$ cat src/rtl/move_unit.sv
// Move/transfer unit for the memory-access stage: MOVZ/MOVN, HI/LO moves with local
// HI/LO storage, and MFC0/MTC0 run as stalling request/acknowledge transactions to CP0.
module move_unit #(
  parameter int DATA_WIDTH     = 32,
  parameter int CP0_ADDR_WIDTH = 5,
  parameter int CP0_SEL_WIDTH  = 3,
  parameter int TIMEOUT        = 15
) (
  input  logic                      clk,
  input  logic                      rst_n,
  input  logic                      in_valid,
  input  logic [3:0]                op,
  input  logic [31:0]               raw_inst,
  input  logic [DATA_WIDTH-1:0]     data,
  input  logic [DATA_WIDTH-1:0]     cond,
  input  logic                      hilo_we,
  input  logic [DATA_WIDTH-1:0]     hi_in,
  input  logic [DATA_WIDTH-1:0]     lo_in,
  output logic                      cp0_req,
  output logic                      cp0_we,
  output logic [CP0_ADDR_WIDTH-1:0] cp0_addr,
  output logic [CP0_SEL_WIDTH-1:0]  cp0_sel,
  output logic [DATA_WIDTH-1:0]     cp0_wdata,
  input  logic                      cp0_ack,
  input  logic [DATA_WIDTH-1:0]     cp0_rdata,
  output logic [DATA_WIDTH-1:0]     res,
  output logic                      res_we,
  output logic                      stall,
  output logic                      cp0_err,
  output logic [DATA_WIDTH-1:0]     hi_out,
  output logic [DATA_WIDTH-1:0]     lo_out
);

  localparam int CNT_W = $clog2(TIMEOUT + 1);

  localparam logic [3:0] OP_MOVZ = 4'd1;
  localparam logic [3:0] OP_MOVN = 4'd2;
  localparam logic [3:0] OP_MFHI = 4'd3;
  localparam logic [3:0] OP_MFLO = 4'd4;
  localparam logic [3:0] OP_MTHI = 4'd5;
  localparam logic [3:0] OP_MTLO = 4'd6;
  localparam logic [3:0] OP_MFC0 = 4'd7;
  localparam logic [3:0] OP_MTC0 = 4'd8;

  typedef enum logic [1:0] {S_IDLE, S_REQ, S_DONE} state_t;

  state_t r_state, w_state_nxt;

  logic [DATA_WIDTH-1:0]     r_res, w_res_nxt;
  logic                      r_res_we, w_res_we_nxt;
  logic                      r_cp0_req, w_cp0_req_nxt;
  logic                      r_cp0_we, w_cp0_we_nxt;
  logic [CP0_ADDR_WIDTH-1:0] r_cp0_addr, w_cp0_addr_nxt;
  logic [CP0_SEL_WIDTH-1:0]  r_cp0_sel, w_cp0_sel_nxt;
  logic [DATA_WIDTH-1:0]     r_cp0_wdata, w_cp0_wdata_nxt;
  logic                      r_cp0_err, w_cp0_err_nxt;
  logic [CNT_W-1:0]          r_cnt, w_cnt_nxt;
  logic [DATA_WIDTH-1:0]     r_hi, w_hi_nxt;
  logic [DATA_WIDTH-1:0]     r_lo, w_lo_nxt;

  logic w_is_cp0;
  logic w_timeout;
  logic w_unused_bits;

  assign w_is_cp0  = (op == OP_MFC0) || (op == OP_MTC0);
  assign w_timeout = (r_state == S_REQ) && !cp0_ack && (r_cnt == CNT_W'(TIMEOUT - 1));

  // Instruction bits outside the CP0 register/select fields are intentionally ignored.
  assign w_unused_bits = ^{raw_inst[31:11+CP0_ADDR_WIDTH], raw_inst[10:CP0_SEL_WIDTH]};

  // NOTE: reset is sampled on the clock edge only; rst_n is not in the sensitivity list.
  always_ff @(posedge clk) begin
    if (!rst_n) r_state <= S_IDLE;
    else        r_state <= w_state_nxt;
  end

  always_comb begin
    w_state_nxt = r_state;
    case (r_state)
      S_REQ:   if (cp0_ack || w_timeout) w_state_nxt = S_DONE;
      default: w_state_nxt = (in_valid && w_is_cp0) ? S_REQ : S_IDLE;
    endcase
  end

  // NOTE: every comb output gets a default first so no path leaves it unassigned (no latches).
  always_comb begin
    w_res_nxt       = '0;
    w_res_we_nxt    = 1'b0;
    w_cp0_err_nxt   = 1'b0;
    w_cp0_req_nxt   = r_cp0_req;
    w_cp0_we_nxt    = r_cp0_we;
    w_cp0_addr_nxt  = r_cp0_addr;
    w_cp0_sel_nxt   = r_cp0_sel;
    w_cp0_wdata_nxt = r_cp0_wdata;
    w_cnt_nxt       = r_cnt;
    w_hi_nxt        = r_hi;
    w_lo_nxt        = r_lo;
    stall           = 1'b0;

    if (r_state == S_REQ) begin
      stall = 1'b1;
      if (cp0_ack) begin
        w_cp0_req_nxt = 1'b0;
        w_res_nxt     = r_cp0_we ? '0 : cp0_rdata;
        w_res_we_nxt  = !r_cp0_we;
      end else if (w_timeout) begin
        w_cp0_req_nxt = 1'b0;
        w_cp0_err_nxt = 1'b1;
      end else begin
        w_cnt_nxt = r_cnt + 1'b1;
      end
    end else if (in_valid) begin
      stall = w_is_cp0;
      case (op)
        OP_MOVZ: begin w_res_nxt = data; w_res_we_nxt = (cond == '0); end
        OP_MOVN: begin w_res_nxt = data; w_res_we_nxt = (cond != '0); end
        OP_MFHI: begin w_res_nxt = r_hi; w_res_we_nxt = 1'b1; end
        OP_MFLO: begin w_res_nxt = r_lo; w_res_we_nxt = 1'b1; end
        OP_MTHI: w_hi_nxt = data;
        OP_MTLO: w_lo_nxt = data;
        OP_MFC0, OP_MTC0: begin
          w_cp0_req_nxt   = 1'b1;
          w_cp0_we_nxt    = (op == OP_MTC0);
          w_cp0_addr_nxt  = raw_inst[11 +: CP0_ADDR_WIDTH];
          w_cp0_sel_nxt   = raw_inst[CP0_SEL_WIDTH-1:0];
          w_cp0_wdata_nxt = (op == OP_MTC0) ? data : '0;
          w_cnt_nxt       = '0;
        end
        default: ;
      endcase
    end

    // muldiv in EX is the younger instruction, so its HI/LO write wins.
    if (hilo_we) begin
      w_hi_nxt = hi_in;
      w_lo_nxt = lo_in;
    end
  end

  // NOTE: sequential state uses non-blocking assignments so all registers update together.
  always_ff @(posedge clk) begin
    if (!rst_n) begin
      r_res       <= '0;
      r_res_we    <= 1'b0;
      r_cp0_req   <= 1'b0;
      r_cp0_we    <= 1'b0;
      r_cp0_addr  <= '0;
      r_cp0_sel   <= '0;
      r_cp0_wdata <= '0;
      r_cp0_err   <= 1'b0;
      r_cnt       <= '0;
      r_hi        <= '0;
      r_lo        <= '0;
    end else begin
      r_res       <= w_res_nxt;
      r_res_we    <= w_res_we_nxt;
      r_cp0_req   <= w_cp0_req_nxt;
      r_cp0_we    <= w_cp0_we_nxt;
      r_cp0_addr  <= w_cp0_addr_nxt;
      r_cp0_sel   <= w_cp0_sel_nxt;
      r_cp0_wdata <= w_cp0_wdata_nxt;
      r_cp0_err   <= w_cp0_err_nxt;
      r_cnt       <= w_cnt_nxt;
      r_hi        <= w_hi_nxt;
      r_lo        <= w_lo_nxt;
    end
  end

  assign res       = r_res;
  assign res_we    = r_res_we;
  assign cp0_req   = r_cp0_req;
  assign cp0_we    = r_cp0_we;
  assign cp0_addr  = r_cp0_addr;
  assign cp0_sel   = r_cp0_sel;
  assign cp0_wdata = r_cp0_wdata;
  assign cp0_err   = r_cp0_err;
  assign hi_out    = r_hi;
  assign lo_out    = r_lo;

endmodule

$ cat config.mk
export PLATFORM = ihp-sg13g2
export DESIGN_NAME = move_unit
export DESIGN_NICKNAME = d
export VERILOG_FILES = /design/src/rtl/move_unit.sv
export SDC_FILE = /design/constraint.sdc
export NUM_CORES = 1
export LEC_CHECK = 0
export BUFFER_PORTS_ARGS = -buffer_cell sg13g2_buf_2
export CAP_MARGIN = 15
export CORE_MARGIN = 20
export CORE_UTILIZATION = 35
export CTS_CLUSTER_DIAMETER = 120
export CTS_CLUSTER_SIZE = 5
export DETAILED_ROUTE_END_ITERATION = 10
export PLACE_DENSITY_LB_ADDON = 0.1
export SYNTH_ARGS = -nofsm -noshare
export SYNTH_HDL_FRONTEND = slang
export SYNTH_SLANG_ARGS = --single-unit
$ cat constraint.sdc
create_clock -name clk -period 1.22 [get_ports clk]
set_input_delay 0.122 -clock clk [delete_from_list [all_inputs] [get_ports clk]]
set_output_delay 0.122 -clock clk [all_outputs]
set_load 0.03 [all_outputs]
# After elaboration in Yosys (flattened, before gate mapping)
# Index checks and enable logic that the tools add are counted.
dict set report totals {
  out_inout_bits 141
  elab_cells 87
  reg_bits 146
}
dict set report op_classes {
  bitwise_logic 2
  n_eq_ne 15
  addsub 1
  reduce_logical 23
  n_mux 34
}
# op n
set ops {}
lappend ops {{$mux W32} 13}
lappend ops {{$pmux W32 S3} 1}
lappend ops {{$logic_not A32 Y1} 1}
lappend ops {{$reduce_bool A32 Y1} 1}
lappend ops {{$mux W4} 5}
lappend ops {{$eq A4 B3 Y1 const B} 4}
lappend ops {{$mux W1} 12}
lappend ops {{$reduce_and A3 Y1} 4}
lappend ops {{$reduce_bool A2 Y1} 5}
lappend ops {{$eq A4 B2 Y1 const B} 2}
lappend ops {{$eq A4 B4 Y1 const B} 2}
lappend ops {{$ne A2 B2 Y1 const B} 4}
lappend ops {{$reduce_or A2 Y1} 3}
lappend ops {{$add A4 B1 Y4 const B} 1}
lappend ops {{$eq A4 B1 Y1 const B} 1}
lappend ops {{$mux W2} 2}
lappend ops {{$reduce_and A4 Y1} 1}
lappend ops {{$logic_and A1 B1 Y1} 3}
lappend ops {{$ne A3 B3 Y1 const B} 1}
lappend ops {{$pmux W1 S3} 1}
lappend ops {{$reduce_or A3 Y1} 1}
lappend ops {{$eq A2 B1 Y1 const B} 1}
lappend ops {{$logic_not A1 Y1} 2}
lappend ops {{$logic_or A1 B1 Y1} 2}
lappend ops {{$not A1 Y1} 2}

# Logic depth before layout (Yosys ltp)
# Gate-level depths: netlist (run 1).
dict set report logic_depth {
  word_depth 6
  mapped_depth 8
  ltp_nobuf 5
}

# Worst setup path after synthesis (run 1)
# Ideal clock, no wire load.
dict set report synth_path {
  kind {reg-to-reg}
  start {register r_state[1]}
  end {register r_res[0] (netlist: res[0])}
  period_less_slack_ns 1.021
  t_arrival_ns 0.905
  required_time_ns 1.104
  path_stages_with_launch 7
  path_slack_ns 0.199
  setup_time_ns 0.116
  path_buffers 2
  cell_sequence {dfrbpq_1 -> nand2b_2 -> buf_8 -> or2_1 -> nor3_2 -> buf_8 -> a21o_1}
}
dict set report synth_between {
  elab_chain_cells 2
}
# element line
set synth_lines {}
lappend synth_lines {{start, declared} 47} ;# state_t r_state, w_state_nxt;
lappend synth_lines {{start signal, assigned} 74} ;# else r_state <= w_state_nxt;
lappend synth_lines {{$eq A2 B1 Y1} 100} ;# if (r_state == S_REQ) begin
lappend synth_lines {{$mux W32} 100}
lappend synth_lines {{end signal, assigned} 155} ;# r_res <= w_res_nxt;
lappend synth_lines {{end, declared} 49} ;# logic [DATA_WIDTH-1:0] r_res, w_res_nxt;
# Every way passes these cells.
# A chain may end at the register's enable or synchronous reset.

==> results of run 1 <==
## cell type report
class                   instances  area, um2  share of cell area [%]
tie cells                     146       1060                    4.95
multi-input cells             539       4990                    23.3
repair buffers                569       6380                    29.8
clock inverters                14       76.2                   0.356
clock buffers                  49       1500                    7.03
flip-flops and latches        146       7150                    33.4
inverters                      41        223                    1.04
## cells in the final DEF, fill, tap and decap left out, drive strengths merged, types with 2 or more instances in the layout
cell         netlist  routed
buf               66     478
o21ai            164     164
dfrbpq           146     146
tiehi              1     146
dlygate4sd3        0     140
a21oi            109     109
nand2             83      83
nand2b            65      65
inv               41      55
a22oi             33      33
a21o              33      33
nor2              10      10
nor4               8       8
nor2b              6       6
nor3               6       6
and2               5       5
nand4              4       4
or2                3       3
nand3              3       3
mux2               2       2
xnor2              2       2
## cells by family after synthesis
group,Yosys count,synth area share (%)
AOI/OAI and AO/OA,339,24.8
DFF,146,54.5
other,1,0.0553
buffers and inverters,107,7.42
muxes,2,0.276
and+or+nand+nor,195,12.6
xor gates and xnor gates,3,0.332
## worst min path at each step
stage	end	slack [ns]	from
after floorplan	cp0_err	0.18	cp0_ack
after global placement	cp0_err	0.28	cp0_ack
after detailed placement	cp0_err	0.29	cp0_ack
after CTS	hi_out[13]	0.07	hilo_we
after global routing	hi_out[13]	0.08	hilo_we
final	hi_out[13]	0.07	hilo_we
## registers in the layout, indices dropped and copies added, names as in the netlist
name	count
cp0_wdata	32
cp0_req	1
res	32
r_cnt	4
r_state	2
hi_out	32
cp0_addr	5
res_we	1
cp0_we	1
lo_out	32
cp0_sel	3
cp0_err	1
## per-stage QoR
step           instance area (um2)  power [mW]  hold WS, ns  std cells
2_1_floorplan                14200        7.39        0.180        938
3_3_place_gp                 17500        7.95        0.281       1300
3_5_place_dp                 17500        7.96        0.287       1300
4_1_cts                      21400        14.0       0.0718       1503
5_1_grt                      21400        14.3       0.0811       1504
6_report                     21400        13.9       0.0748       1504
## critical path, cell delays in order
cell and delay (ns):
dlygate4sd3_1 0.35, buf_2 0.13, inv_1 0.10, or2_1 0.15, nor3_2 0.12, buf_2 0.19, buf_1 0.12, a21o_1 0.11
## metal layers
layer / up-vias / track usage [%] / part of all wire (%)
Metal5: - / 0 / 0
Metal4: 0 / 0.112 / 1.8
Metal2: 3492 / 23.8 / 52
Metal3: 96 / 16.1 / 46
Metal1: 4127 / - / -
## power by group
group | internal [mW] | switching, mW
Sequential | 6.70 | 0.0824
Combinational | 0.699 | 0.718
Clock | 3.92 | 1.77
Total | 11.3 | 2.58
## what timing repair did
action	CTS	global route
setup endpoints to repair	0	13
hold endpoints to repair	138	0
hold buffers	140	0
setup buffers	0	1
resized for setup	0	2
==> results.cfg, run 1 <==
[timing]
rsz0062_at_grt = false
slew_violations = 0
setup_tns_ns = 0
final_hold_viol_count = 0
setup_viol = 0
fin_crit_sh_pct = 94.2
fin_skew_ns = 0.00422
fin_crit_ns = 1.15
worstMarginPinSlew_ns = 0.268
relSlewSlack_pct = 89.3
worst_slack_ns = 0.0706
fmax_mhz = 870
drv_fanout = 1

[drt]
metal4WireLength_um = 741
ant_nets = 0
dr_wl_metal3_um = 19000
drt-vias-per-instance = 5.13
wl_metal2_um = 21300
drt_wl_total_um = 41100
firstDrtPassIters = 4
drc = 0
via_count = 7715
drt_iter0_drc = 322
routedWlPerCell_um = 27.3

[global_routing]
grt-ovfl-total = 0
grt_pass1_wl_um = 60500
grt_start_max_net_pins = 17
grt_pass1_vias = 8252
grt_usage_pct = 9.81
antenna_found_initial = 0

[clocking]
clk_root_buffer_cell = buf_8
cts_max_level = 5
clock_latency_ns = 0.37
cts_tree = done
clock_sinks = 146
clk_pin_slew_worst_paths_ns = 0.03
cts_buffer_depth = 3
cts_buffers = 49

[cells_and_area]
syn2layout_area_growth_pct = 63.0
fill_cells = 1993
fin_nets = 1693
diodes = 0
fin_util_pct = 58.5
drive_above_1_share_pct = 28.7

[pwr]
irDropWorstVdd_mv = 18.5
leakage_nw = 1120
power.density_mw_per_mm2 = 650

[synthesis]
synth.most_common_cell = o21ai_1
syn_inst = 793
syn_area_mm2 = 0.0131
ys.flop_type = dfrbpq_1
yosysWarnings = 1
avgSynthCellArea_um2 = 16.6
ys_ff_latch = 146
synth.area.top_cells = dfrbpq_1 54%, o21ai_1 11%, a21oi_1 7.5%
synth_top_area_share_pct = 54.5
seq_area_frac_synth_pct = 54.5
synthTopCellsByCount = 164 x o21ai_1, 146 x dfrbpq_1, 109 x a21oi_1
synth_cell_type_count = 30
synth_area_leader_cell = dfrbpq_1

[floorplan]
tap_cells = 0
ios = 342
die_x_um = 234
start_util_pct = 35.9
fp.dieH_um = 234
core_area_mm2 = 0.0366
num_rows = 50
dieArea_mm2 = 0.0546

[worst_hold_path]
hold_path_depth = 3
hold_path.class = primary input to register

[setup_path]
reg2reg_slack_ns = 0.09
crit_path_end = res[31]
path_class = primary input to register
crit_arrival_ns = 1.40
r2r_start = r_state[1]
timing.rr.end = res[6]
reg2regPathDepth = 7
critical_path.startpoint = rst_n
worstPathRequired_ns = 1.47
cp-start-kind = primary input
path_max_fanout = 8
endpoint_kind = register

[run_status]
status = finished, violations left
violations = max-fanout violations

[job]
maxCapViolations = 0

[place]
routabilityCongestion = 0.604
post-dp-hpwl_um = 31800
dp_slack_ns = 0.00173
portBuffers = 317
(Power assumes the default switching activity.)
==> inputs of run 2 (changes only) <==
Settings changed: CORE_UTILIZATION 35 to 31.
==> results.cfg, run 2 (synthesis results as in run 1) <==
[run_status]
status = finished, violations left
violations = max-fanout violations

[worst_hold_path]
min-delay-start = hilo_we
hold_path.class = primary input to register

[drt]
ant_nets = 0
drc = 0
metal4WireLength_um = 705
dr_wl_metal3_um = 20200
drt-vias-per-instance = 5.18
firstDrtPassIters = 4
routedWlPerCell_um = 28.4
wl_metal2_um = 22000
drt_wl_total_um = 42900
drt_iter0_drc = 324
via_count = 7832

[cells_and_area]
syn2layout_area_growth_pct = 62.8
drive_above_1_share_pct = 27.5
layout_common_cells = 336 x buf_2, 164 x o21ai_1, 146 x dfrbpq_1, 146 x tiehi, 140 x dlygate4sd3_1
diodes = 0
fin_nets = 1701
mostFrequentLayoutCell = buf_2
fin_area_mm2 = 0.0214

[floorplan]
dieArea_mm2 = 0.0604
die_x_um = 246
core_area_mm2 = 0.0412
start_util_pct = 31.9
fp.dieH_um = 246
tap_cells = 0
num_rows = 53
ios = 342

[pwr]
netSwitchingPower_mw = 2.65
swShare_pct = 19.0
leakage_nw = 1400
power.density_mw_per_mm2 = 654
seq_power_share_pct = 48.6
intPower_mw = 11.3
pwr-share-clk_pct = 41.3
irDropWorstVdd_mv = 16.8
p_comb_share_pct = 10.2

[timing]
worstMarginPinSlew_ns = 0.316
drv_fanout = 1
rsz0062_at_grt = false
fin_crit_sh_pct = 92.7
slew_violations = 0
fin_skew_ns = 0.00722
fin_crit_ns = 1.13
fmax_mhz = 885
relSlewSlack_pct = 87.4
setup_viol = 0
setup_tns_ns = 0
final_hold_viol_count = 0

[setup_path]
endpoint_kind = register
path_common_cell = buf_4
crit_arrival_ns = 1.38
worstPathCellList = nand2b_2 > or2_1 > nor3_2 > buf_4 > buf_4 > a21o_1
r2r_start = r_state[1]
critical_path.startpoint = r_state[1]
path_class = register to register
cp-start-kind = register
crit_slowest_cell = or2_1
crit_buf_inv = 2
path_max_fanout = 7
cp_slowest_stage_delay_ns = 0.17
critPathTopFamily = simple AND/OR/NAND/NOR gates
worstPathRequired_ns = 1.47

[clocking]
clock_sinks = 146
clk_pin_slew_worst_paths_ns = 0.03
cts_buffers = 49
cts_tree = done
cts_max_level = 5
clk_root_buffer_cell = buf_8
clock_latency_ns = 0.37
cts_buffer_depth = 3

[global_routing]
grt_pass1_wl_um = 62800
grt_pass1_vias = 8310
grt-ovfl-total = 0
grt_usage_pct = 9.29
antenna_found_initial = 0
grt_start_max_net_pins = 17

[job]
maxCapViolations = 0

[place]
portBuffers = 317
place_area_mm2 = 0.0175
routabilityCongestion = 0.617
post-dp-hpwl_um = 33000
## run 2: worst register-to-register path, delay by kind of cell (launching register included)
family,cells,stage delay [ns]
AOI/OAI and AO/OA,1,0.12
buffers and inverters,2,0.29
DFF,1,0.16
and+or+nand+nor,3,0.43
## run 2: metal layers
metal   vias to the layer above  GRT usage (%)  share of wire [%]
Metal3                      121           15.6                 47
Metal1                     4137              -                  -
Metal4                        5         0.0719                1.6
Metal5                        -              0              0.023
Metal2                     3569           22.2                 51
## run 2: area by class of cell
type	count	area [um2]
clock buffers	49	1500
clock inverters	14	76.2
fillers	2382	19800
inverters	41	223
multi-input cells	539	4990
flip-flops and latches	146	7150
tie cells	146	1060
repair buffers	577	6360
## run 2: metrics by stage
| step | total power, mW | utilization [%] | worst slack, ns | hold slack, ns | instances |
|---|---|---|---|---|---|
| finish | 14.0 | 51.9 | 0.0895 | 0.0572 | 1512 |
| global route | 14.4 | 51.9 | 0.00777 | 0.0542 | 1512 |
| CTS | 14.0 | 51.9 | 0.0677 | 0.0465 | 1512 |
| detailed placement | 7.96 | 42.5 | 0.0283 | 0.280 | 1309 |
| global placement | 7.96 | 42.5 | 0.0252 | 0.282 | 1309 |
| floorplan | 7.39 | - | 0.199 | 0.180 | 938 |
## run 2: final timing paths
path                 endpoint  slack (ns)  depth (start not counted)
hold reg to reg   cp0_addr[0]        0.30                          2
hold / removal      hi_out[6]        0.06                          3
setup / recovery      res[11]        0.09                          6
setup reg to reg      res[11]        0.09                          6
## run 2: what timing repair did
action,4_1_cts,5_1_grt
setup endpoints to repair,0,2
hold buffers,140,0
setup buffers,0,0
hold endpoints to repair,138,0
resized for setup,0,1
## run 2: power by group through the flow
stage,sequential (mW),combinational (mW),clock (mW)
floorplan,6.98,0.407,0
detailed placement,6.84,1.13,0
global route,6.80,1.54,6.08
finish,6.79,1.42,5.76
CTS,6.78,1.41,5.85
global placement,6.83,1.13,0
